<file path="config.mk">
export PLATFORM = asap7
export DESIGN_NAME = load_store_unit
export DESIGN_NICKNAME = d
export VERILOG_FILES = /design/src/rtl/lsu_pkg.sv /design/src/rtl/lsu_byte_lane.sv /design/src/rtl/load_store_unit.sv
export SDC_FILE = /design/constraint.sdc
export NUM_CORES = 1
export LEC_CHECK = 0
export BUFFER_PORTS_ARGS = -buffer_cell BUFx2_ASAP7_75t_R
export CORE_ASPECT_RATIO = 0.7
export CORE_MARGIN = 1.5
export CORE_UTILIZATION = 40
export CORNER = TC
export CTS_CLUSTER_SIZE = 16
export DETAILED_ROUTE_END_ITERATION = 8
export REMOVE_ABC_BUFFERS = 1
export SETUP_SLACK_MARGIN = 50.0
export SYNTH_ARGS = -nofsm -noshare
export SYNTH_HDL_FRONTEND = slang
export SYNTH_SLANG_ARGS = --single-unit
</file>
<file path="constraint.sdc">
# times in ps, capacitances in fF
create_clock -name sysCLK -period 350 [get_ports sysCLK]
set_input_delay 52.5 -clock sysCLK [delete_from_list [all_inputs] [get_ports sysCLK]]
set_output_delay 52.5 -clock sysCLK [all_outputs]
set_load 1 [all_outputs]
</file>
<file path="src/rtl/lsu_pkg.sv">
// Shared definitions for the load/store unit: funct3 codes, FSM states,
// and request legality helpers.
package lsu_pkg;

  localparam logic [2:0] F3_B  = 3'b000;
  localparam logic [2:0] F3_H  = 3'b001;
  localparam logic [2:0] F3_W  = 3'b010;
  localparam logic [2:0] F3_BU = 3'b100;
  localparam logic [2:0] F3_HU = 3'b101;

  typedef enum logic [2:0] {
    IDLE  = 3'd0,
    READ  = 3'd1,
    DATA  = 3'd2,
    WRITE = 3'd3,
    ERR   = 3'd4,
    RESP  = 3'd5
  } lsu_state_t;

  // Loads accept B/H/W/BU/HU; stores accept only B/H/W.
  function automatic logic f3_illegal(input logic we, input logic [2:0] f3);
    if (we) return (f3 > F3_W);
    return (f3 == 3'b011) || (f3 == 3'b110) || (f3 == 3'b111);
  endfunction

  // Halfwords need an even address, words a 4-byte aligned one.
  function automatic logic f3_misaligned(input logic [2:0] f3, input logic [1:0] lo);
    case (f3)
      F3_H, F3_HU: return lo[0];
      F3_W:        return (lo != 2'b00);
      default:     return 1'b0;
    endcase
  endfunction

endpackage

</file>
<file path="src/rtl/lsu_byte_lane.sv">
// Combinational lane logic: load extract/extend and store byte/half merge.
module lsu_byte_lane
  import lsu_pkg::*;
(
  input  logic [31:0] word,
  input  logic [31:0] wdata,
  input  logic [1:0]  byte_sel,
  input  logic [2:0]  funct3,
  output logic [31:0] load_data,
  output logic [31:0] merged_word
);

  logic [7:0]  lane_byte;
  logic [15:0] lane_half;

  // Pick the addressed lane and extend it to a full word.
  always_comb begin
    lane_byte = word[{byte_sel, 3'b000} +: 8];
    lane_half = byte_sel[1] ? word[31:16] : word[15:0];
    case (funct3)
      F3_B:    load_data = {{24{lane_byte[7]}}, lane_byte};
      F3_H:    load_data = {{16{lane_half[15]}}, lane_half};
      F3_BU:   load_data = {24'd0, lane_byte};
      F3_HU:   load_data = {16'd0, lane_half};
      default: load_data = word;
    endcase
  end

  // Overlay the store data onto the old word, touching only the addressed lane.
  always_comb begin
    merged_word = word;
    case (funct3)
      F3_B: merged_word[{byte_sel, 3'b000} +: 8] = wdata[7:0];
      F3_H: begin
        if (byte_sel[1]) merged_word[31:16] = wdata[15:0];
        else             merged_word[15:0]  = wdata[15:0];
      end
      default: merged_word = wdata;
    endcase
  end

endmodule

</file>
<file path="src/rtl/load_store_unit.sv">
// Byte-addressed load/store front end driving a word-wide synchronous-read memory.
// SW writes directly; SB/SH do read-modify-write; loads extract and extend a lane.
module load_store_unit
  import lsu_pkg::*;
#(
  parameter int dataW = 32,
  parameter int addrW = 16
) (
  input  logic             sysCLK,
  input  logic             resetN,
  input  logic             reqValid,
  output logic             reqReady,
  input  logic             reqWe,
  input  logic [2:0]       reqFunct3,
  input  logic [31:0]      reqAddr,
  input  logic [31:0]      reqWData,
  output logic             rspValid,
  output logic [dataW-1:0] rspRData,
  output logic             rspErr,
  output logic [addrW-1:0] memAddr,
  output logic [dataW-1:0] memDataW,
  output logic             memRW,
  input  logic [dataW-1:0] memDataR
);

  lsu_state_t  state_reg;
  logic        req_we_reg;
  logic [2:0]  req_f3_reg;
  logic [1:0]  req_sel_reg;
  logic [31:0] req_wdata_reg;
  logic [31:0] lane_load;
  logic [31:0] lane_merged;
  logic        req_bad;
  logic        addr_unused;

  // Byte-address bits above the word-address range are deliberately dropped.
  assign addr_unused = ^reqAddr[31:addrW+2];

  assign req_bad  = f3_illegal(reqWe, reqFunct3) || f3_misaligned(reqFunct3, reqAddr[1:0]);
  assign reqReady = (state_reg == IDLE);
  assign memRW    = (state_reg == WRITE);

  lsu_byte_lane u_lane (
    .word        (memDataR),
    .wdata       (req_wdata_reg),
    .byte_sel    (req_sel_reg),
    .funct3      (req_f3_reg),
    .load_data   (lane_load),
    .merged_word (lane_merged)
  );

  // Request latch, FSM and registered response/memory outputs.
  always_ff @(posedge sysCLK or negedge resetN) begin
    if (!resetN) begin
      state_reg     <= IDLE;
      req_we_reg    <= 1'b0;
      req_f3_reg    <= 3'd0;
      req_sel_reg   <= 2'd0;
      req_wdata_reg <= 32'd0;
      rspValid      <= 1'b0;
      rspRData      <= '0;
      rspErr        <= 1'b0;
      memAddr       <= '0;
      memDataW      <= '0;
    end else begin
      rspValid <= 1'b0;
      case (state_reg)
        IDLE: begin
          if (reqValid) begin
            req_we_reg    <= reqWe;
            req_f3_reg    <= reqFunct3;
            req_sel_reg   <= reqAddr[1:0];
            req_wdata_reg <= reqWData;
            rspRData      <= '0;
            rspErr        <= 1'b0;
            if (req_bad) begin
              state_reg <= ERR;
            end else begin
              memAddr <= reqAddr[addrW+1:2];
              if (reqWe && reqFunct3 == F3_W) begin
                memDataW  <= reqWData;
                state_reg <= WRITE;
              end else begin
                state_reg <= READ;
              end
            end
          end
        end
        READ: state_reg <= DATA;
        DATA: begin
          if (req_we_reg) begin
            memDataW  <= lane_merged;
            rspRData  <= '0;
            rspErr    <= 1'b0;
            state_reg <= WRITE;
          end else begin
            rspRData  <= lane_load;
            rspValid  <= 1'b1;
            state_reg <= RESP;
          end
        end
        WRITE: begin
          rspValid  <= 1'b1;
          state_reg <= RESP;
        end
        ERR: begin
          rspErr    <= 1'b1;
          rspRData  <= '0;
          rspValid  <= 1'b1;
          state_reg <= RESP;
        end
        RESP:    state_reg <= IDLE;
        default: state_reg <= IDLE;
      endcase
    end
  end

endmodule
</file>
==> metrics.md, run 1 <==
| Metric | Value |
|---|---|
| Drt drc | 0 |
| CP bufs+invs | 2 |
| Max-Cap Viols | 0 |
| GRT Total Usage | 9.72% |
| Core footprint | 264 um2 |
| Cell type with the largest total area after synthesis | DFFASRHQNx1 |
| Delay-heaviest family, CP | compound AO/OA/AOI/OAI gates |
| Sequential cell area fraction in the yosys report | 43.4% |
| Final #Nets | 1289 |
| Startpoint Class | flip-flop |
| Root buffer cell | BUFx4 |
| Max Slew Vio Count | 0 |
| Die footprint | 377 um2 |
| WP data required | 415 ps |
| DIE WIDTH | 22.6 um |
| Clock Pin Slew Worst Setup and Hold Paths | 15 ps |
| Netlist Area Pre-Place | 107 um2 |
| Ranking of synthesized cells by area | DFFASRHQNx1 (43%), AO21x1 (7.9%), INVx1 (5.3%), NOR2x1 (5.0%), OAI21x1 (4.5%) |
| Share of cells above drive strength 1 | 38.6% |
| Yosys top cell area share | 43.4% |
| Clock period minus worst slack | 301 ps |
| CTS Buffer Depth | 2 |
| Synthesis-stage register bit count | 123 |
| Simple-gate area share of the yosys netlist | 13.9% |
| Worst-path fanout max | 6 |
| Gr ovfl total | 0 |
| Placed insts | 1162 |
| Largest family of logic cells by synthesized area | compound AO/OA/AOI/OAI gates |
| CP Capture Type | flip-flop |
| Fin Hold WS | 1.98 ps |
| CP Class | flip-flop to flip-flop |
| Worst-path cell chain | AND4x2 > AND4x1 > OA22x2 > BUFx3 > BUFx6f > OA21x2 > AO22x2 |
| Fmax achieved | 3320 MHz |
| XOR/XNOR share of the synthesized area | 0% |
| Worst slew pin tran | 180 ps |
| Prevailing post-synth register cell | DFFASRHQNx1 |
| Ant diodes | 0 |
| Most common cell in the netlist | INVx1 |
| Vias in the first global route | 8193 |
| Drt first pass iters | 4 |
| Routed vias/inst | 7.32 |
| Rel. slew slack | 43.7% |
| Vias | 9501 |
| Non-Filler Instances | 1298 |
| CTS buffer count | 17 |
| Final worst slack | 48.5 ps |
| CP max-delay cell | DFFASRHQNx1 |
| First-pass GRT wire length | 4.60 mm |
| Pwr/cell area | 19500 mW/mm2 |
| Async set-or-reset flop fraction in the synthesized netlist | 100% |
| Drt wl/cell | 2.44 um |
| Initial Utilization | 40.7% |
| Final Hold Viols | 0 |
| # IOs | 187 |
| Crit path DAT | 367 ps |
| Leak Pwr | 107 nW |
| HP Class | input pin to asynchronous set/reset pin |
| Port-buffer cells | 172 |
| Synth warn | 1 |
| Outcome | finished clean |
| FILL cells | 1476 |
| Netlist cell types | 31 |
| # setup viols final | 0 |
| Synth top cells by count | INVx1 (131), DFFASRHQNx1 (123), AO21x1 (97) |
| Clock Skew | 5.19 ps |
| Adder-cell share of the synthesized area | 0% |
| DR iter-0 viols | 333 |
| Sink Count | 123 |
| Tcrit/Tclk final | 86.1% |
| RSZ-0062 raised after global routing | true |
| Routed Antenna Nets | 0 |
| CP peak stage delay | 73 ps |
| Util after Layout | 54.0% |
| GPL Wtd Cong | 0.586 |
| Gate Count Post-Synth | 793 |
| Routed WL | 3.16 mm |
| Clk Latency, worst-skew pair | 85 ps |
| Syn Area/Cell | 0.135 um2 |
| Peak VDD IR | 0.00560 V |
| Area Overhead vs Synth | 32.8% |
| TritonCTS clock tree | done |
| Die Y-Extent | 16.7 um |
| Largest net degree at the start of global routing | 76 |
| Post-place setup slack | 18.1 ps |
| H-Tree Depth | 4 |
| Post-synthesis compound-gate area fraction | 32.8% |
| Post-DP HPWL | 2.28 mm |
| Row count | 50 |
what timing repair did:
action | CTS | global route
gates resized for setup | 10 | 29
pin swaps | 2 | 20
setup buffers | 15 | 30
gates cloned | 1 | 2
hold buffers | 55 | 2
endpoints found under the setup margin | 35 | 38
endpoints found under the hold margin | 108 | 2
where the power goes:
group          total, mW  internal, mW  switching (mW)
registers          0.784         0.658           0.126
clock network      0.449         0.265           0.184
logic               1.55         0.758           0.792
total               2.78          1.68            1.10
placed cells by master, fill, tap and decap left out, types with 28 or more instances in the layout:
master	n
BUFx2	228
INVx1	126
DFFASRHQNx1	123
TIEHIx1	123
AO21x1	97
NOR2x1	61
BUFx3	51
OAI21x1	41
OA21x2	32
OA211x2	28
area by class of cell:
class,instances,area (um2),area share (%)
clock buffer,23,4.37,3.07
tie,123,5.38,3.77
inverter,131,5.83,4.09
clock inverter,8,0.700,0.491
sequential,123,46.6,32.7
tap,100,2.92,2.05
timing repair buffer,312,26.3,18.5
multi-input combinational,478,50.4,35.4
path summary, 6_finish.rpt:
| check | from | endpoint | slack, ps | cells after the start |
|---|---|---|---|---|
| worst max register to register | state_reg[0] | memDataW[4] | 49 | 7 |
| worst max-delay path | state_reg[0] | memDataW[4] | 49 | 7 |
| max in group asynchronous | resetN | req_sel_reg[1] | 219 | 3 |
| worst min-delay path | resetN | rspRData[17] | 2 | 2 |
| min in group sysCLK | reqAddr[3] | memAddr[1] | 5 | 3 |
| worst min register to register | memDataW[25] | memDataW[25] | 57 | 1 |
cells by family after synthesis:
kind of cell / after synthesis
other: 1
AO/OA/AOI/OAI: 309
flip-flops: 123
AND/OR/NAND/NOR: 169
buffers and inverters: 191
per-layer routing:
metal | track usage (%) | routed length [um] | vias to the layer above
M6 | 0 | 0 | 0
M4 | 2.78 | 328 | 143
M2 | 24.4 | 1270 | 5271
M3 | 17.7 | 1420 | 673
M1 | - | - | 3414
M5 | 2.95 | 140 | 0
M7 | 0 | 0 | -
per-stage QoR:
step | TNS [ps] | area (um2) | power [mW]
after floorplan | -21391 | 108 | 1.79
after global placement | 0 | 127 | 2.18
after detailed placement | 0 | 127 | 2.18
after CTS | 0 | 138 | 2.70
after global routing | 0 | 143 | 2.88
final | 0 | 143 | 2.78
Power figures use the tool's default switching activity.
==> run 2, diff against run 1 <==
- SETUP_SLACK_MARGIN: 50.0 -> 5.0
==> run 2 against run 1 <==
Hold slack lost 0.79 ps. Clock power is essentially flat. Die area is the same. Utilization shrank 2.4 points. Register-to-register slack lost 17 ps. Sequential cell count is the same. Non-clock buffer count shrank 48. First-iteration DRC count grew 12%.
==> metrics.md, run 2 (synthesized netlist as in run 1, its figures left out) <==
| Metric | Value |
|---|---|
| DP Area | 127 um2 |
| Final #Nets | 1241 |
| Worst r2r src | req_sel_reg[0] |
| Clock Pin Slew Worst Setup and Hold Paths | 15 ps |
| Largest net degree at the start of global routing | 76 |
| Critical Path Start | state_reg[0] |
| Drt first pass iters | 4 |
| Worst-path cell chain | AND2x2 > NAND2x1 > INVx1 > BUFx2 |
| CTS buffer count | 17 |
| Final TNS setup | 0 ps |
| RR Endpoint | rspRData[9] |
| RSZ-0062 raised after global routing | false |
| Max Slew Vio Count | 0 |
| Area Overhead vs Synth | 27.0% |
| # setup viols final | 0 |
| CTS Buffer Depth | 2 |
| Startpoint Class | flip-flop |
| Gr ovfl total | 0 |
| TritonCTS clock tree | done |
| Initial Utilization | 40.7% |
| Worst Setup EP | reqReady |
| Peak VDD IR | 0.00523 V |
| Tcrit/Tclk final | 93.7% |
| CP max-delay cell | DFFASRHQNx1 |
| Setup Buffers After CTS | 0 |
| GRT Total Usage | 9.63% |
| Net switching fraction of the power | 40.3% |
| GPL Wtd Cong | 0.586 |
| Sequential power share | 29.9% |
| CP peak stage delay | 71 ps |
| Port-buffer cells | 172 |
| Internal | 1.58 mW |
| NetSw | 1.06 mW |
| Ant diodes | 0 |
| DR iter-0 viols | 372 |
| Clock period minus worst slack | 328 ps |
| Row count | 50 |
| Worst slew pin tran | 184 ps |
| H-Tree Depth | 4 |
| CP Class | flip-flop to output port |
| Share of cells above drive strength 1 | 35.1% |
| Gate power share | 53.1% |
| Drt wl/cell | 2.45 um |
| Vias in the first global route | 8104 |
| Routed Antenna Nets | 0 |
| First-pass GRT wire length | 4.56 mm |
| Clock Skew | 4.83 ps |
| R2R setup slack | 31 ps |
| Root buffer cell | BUFx4 |
| Crit path DAT | 275 ps |
| Die Y-Extent | 16.7 um |
| Max-Cap Viols | 0 |
| # IOs | 187 |
| HP Class | input pin to asynchronous set/reset pin |
| Vias | 9206 |
| Rel. slew slack | 42.6% |
| Core footprint | 264 um2 |
| Outcome | finished clean |
| Worst-path fanout max | 6 |
| Clock power share | 17.0% |
| Post-DP HPWL | 2.28 mm |
| Finished Cell Area | 136 um2 |
| Final Hold Viols | 0 |
| Routed WL | 3.07 mm |
| Clk Latency, worst-skew pair | 85 ps |
| Routed vias/inst | 7.36 |
| Leak Pwr | 95.2 nW |
| Highest-count cells in the layout ignoring fill and taps | BUFx2 (229), INVx1 (130), DFFASRHQNx1 (123), TIEHIx1 (123), AO21x1 (97) |
| Sink Count | 123 |
| CP Capture Type | output port |
| WP data required | 298 ps |
| Commonest non-fill, non-tap cell in the layout | BUFx2 |
| Pwr/cell area | 19400 mW/mm2 |
| DIE WIDTH | 22.6 um |
| R2r worst-path depth | 5 |
| Die footprint | 377 um2 |
| Drt drc | 0 |
| Fmax achieved | 3050 MHz |
==> run 2: changes by cell type in the layout (fill, tap and decap cells not counted), sizes merged <==
cell,before,now
BUF,335,287
==> run 2: what timing repair did <==
| action | CTS | global route |
|---|---|---|
| gates resized for setup | 0 | 1 |
| endpoints found under the hold margin | 108 | 2 |
| endpoints found under the setup margin | 0 | 9 |
| hold buffers | 55 | 2 |
==> run 2: metrics by stage <==
| step | worst slack, ps | power [mW] | hold slack (ps) | util, % | cells |
|---|---|---|---|---|---|
| final | 22.1 | 2.64 | 1.19 | 51.7 | 1250 |
| after floorplan | -279 | 1.79 | 31.3 | - | 855 |
| after global placement | 21.2 | 2.18 | 57.1 | 48.1 | 1162 |
| after global routing | 6.94 | 2.74 | 0.0916 | 51.7 | 1250 |
| after CTS | 17.4 | 2.64 | 1.90 | 51.6 | 1248 |
| after detailed placement | 18.1 | 2.18 | 56.8 | 48.1 | 1162 |
==> run 2: critical path: cells and delay by family (launching register included) <==
family                 cells  cell delay [ps]
DFF                        1               71
buffers and inverters      2               52
and+or+nand+nor            2               68
==> run 2: layout make-up <==
cell class	count	area, um2
Fill cell	1465	128
Tap cell	100	2.92
Tie cell	123	5.38
Multi-Input combinational cell	478	50.1
Clock inverter	8	0.700
Sequential cell	123	46.6
Inverter	131	5.74
Clock buffer	23	4.37
Timing Repair Buffer	264	20.5
==> run 2: metal layers <==
| metal | wire (um) | part of all wire (%) | up-vias | global-route usage, % |
|---|---|---|---|---|
| M7 | 0 | 0 | - | 0 |
| M6 | 0 | 0 | 0 | 0 |
| M5 | 139 | 4.5 | 0 | 2.95 |
| M4 | 331 | 11 | 143 | 2.80 |
| M3 | 1350 | 44 | 699 | 17.4 |
| M2 | 1240 | 41 | 5046 | 24.3 |
| M1 | - | - | 3318 | - |
==> run 2: power by group through the flow <==
stage / clock (mW) / combinational [mW] / sequential (mW)
5_1_grt: 0.465 / 1.47 / 0.799
4_1_cts: 0.452 / 1.40 / 0.788
2_1_floorplan: 0 / 0.936 / 0.850
3_5_place_dp: 0 / 1.39 / 0.796
6_report: 0.448 / 1.40 / 0.789
3_3_place_gp: 0 / 1.38 / 0.795
==> run 2: how the worst min path moves through the flow <==
| stage | endpoint | slack, ps | depth (start not counted) |
|---|---|---|---|
| after floorplan | memAddr[0] | 31 | 0 |
| after global placement | memDataW[31] | 57 | 1 |
| after detailed placement | memDataW[13] | 57 | 1 |
| after CTS | memAddr[4] | 2 | 3 |
| after global routing | rspRData[19] | 0.09 | 2 |
| final | rspRData[17] | 1 | 2 |
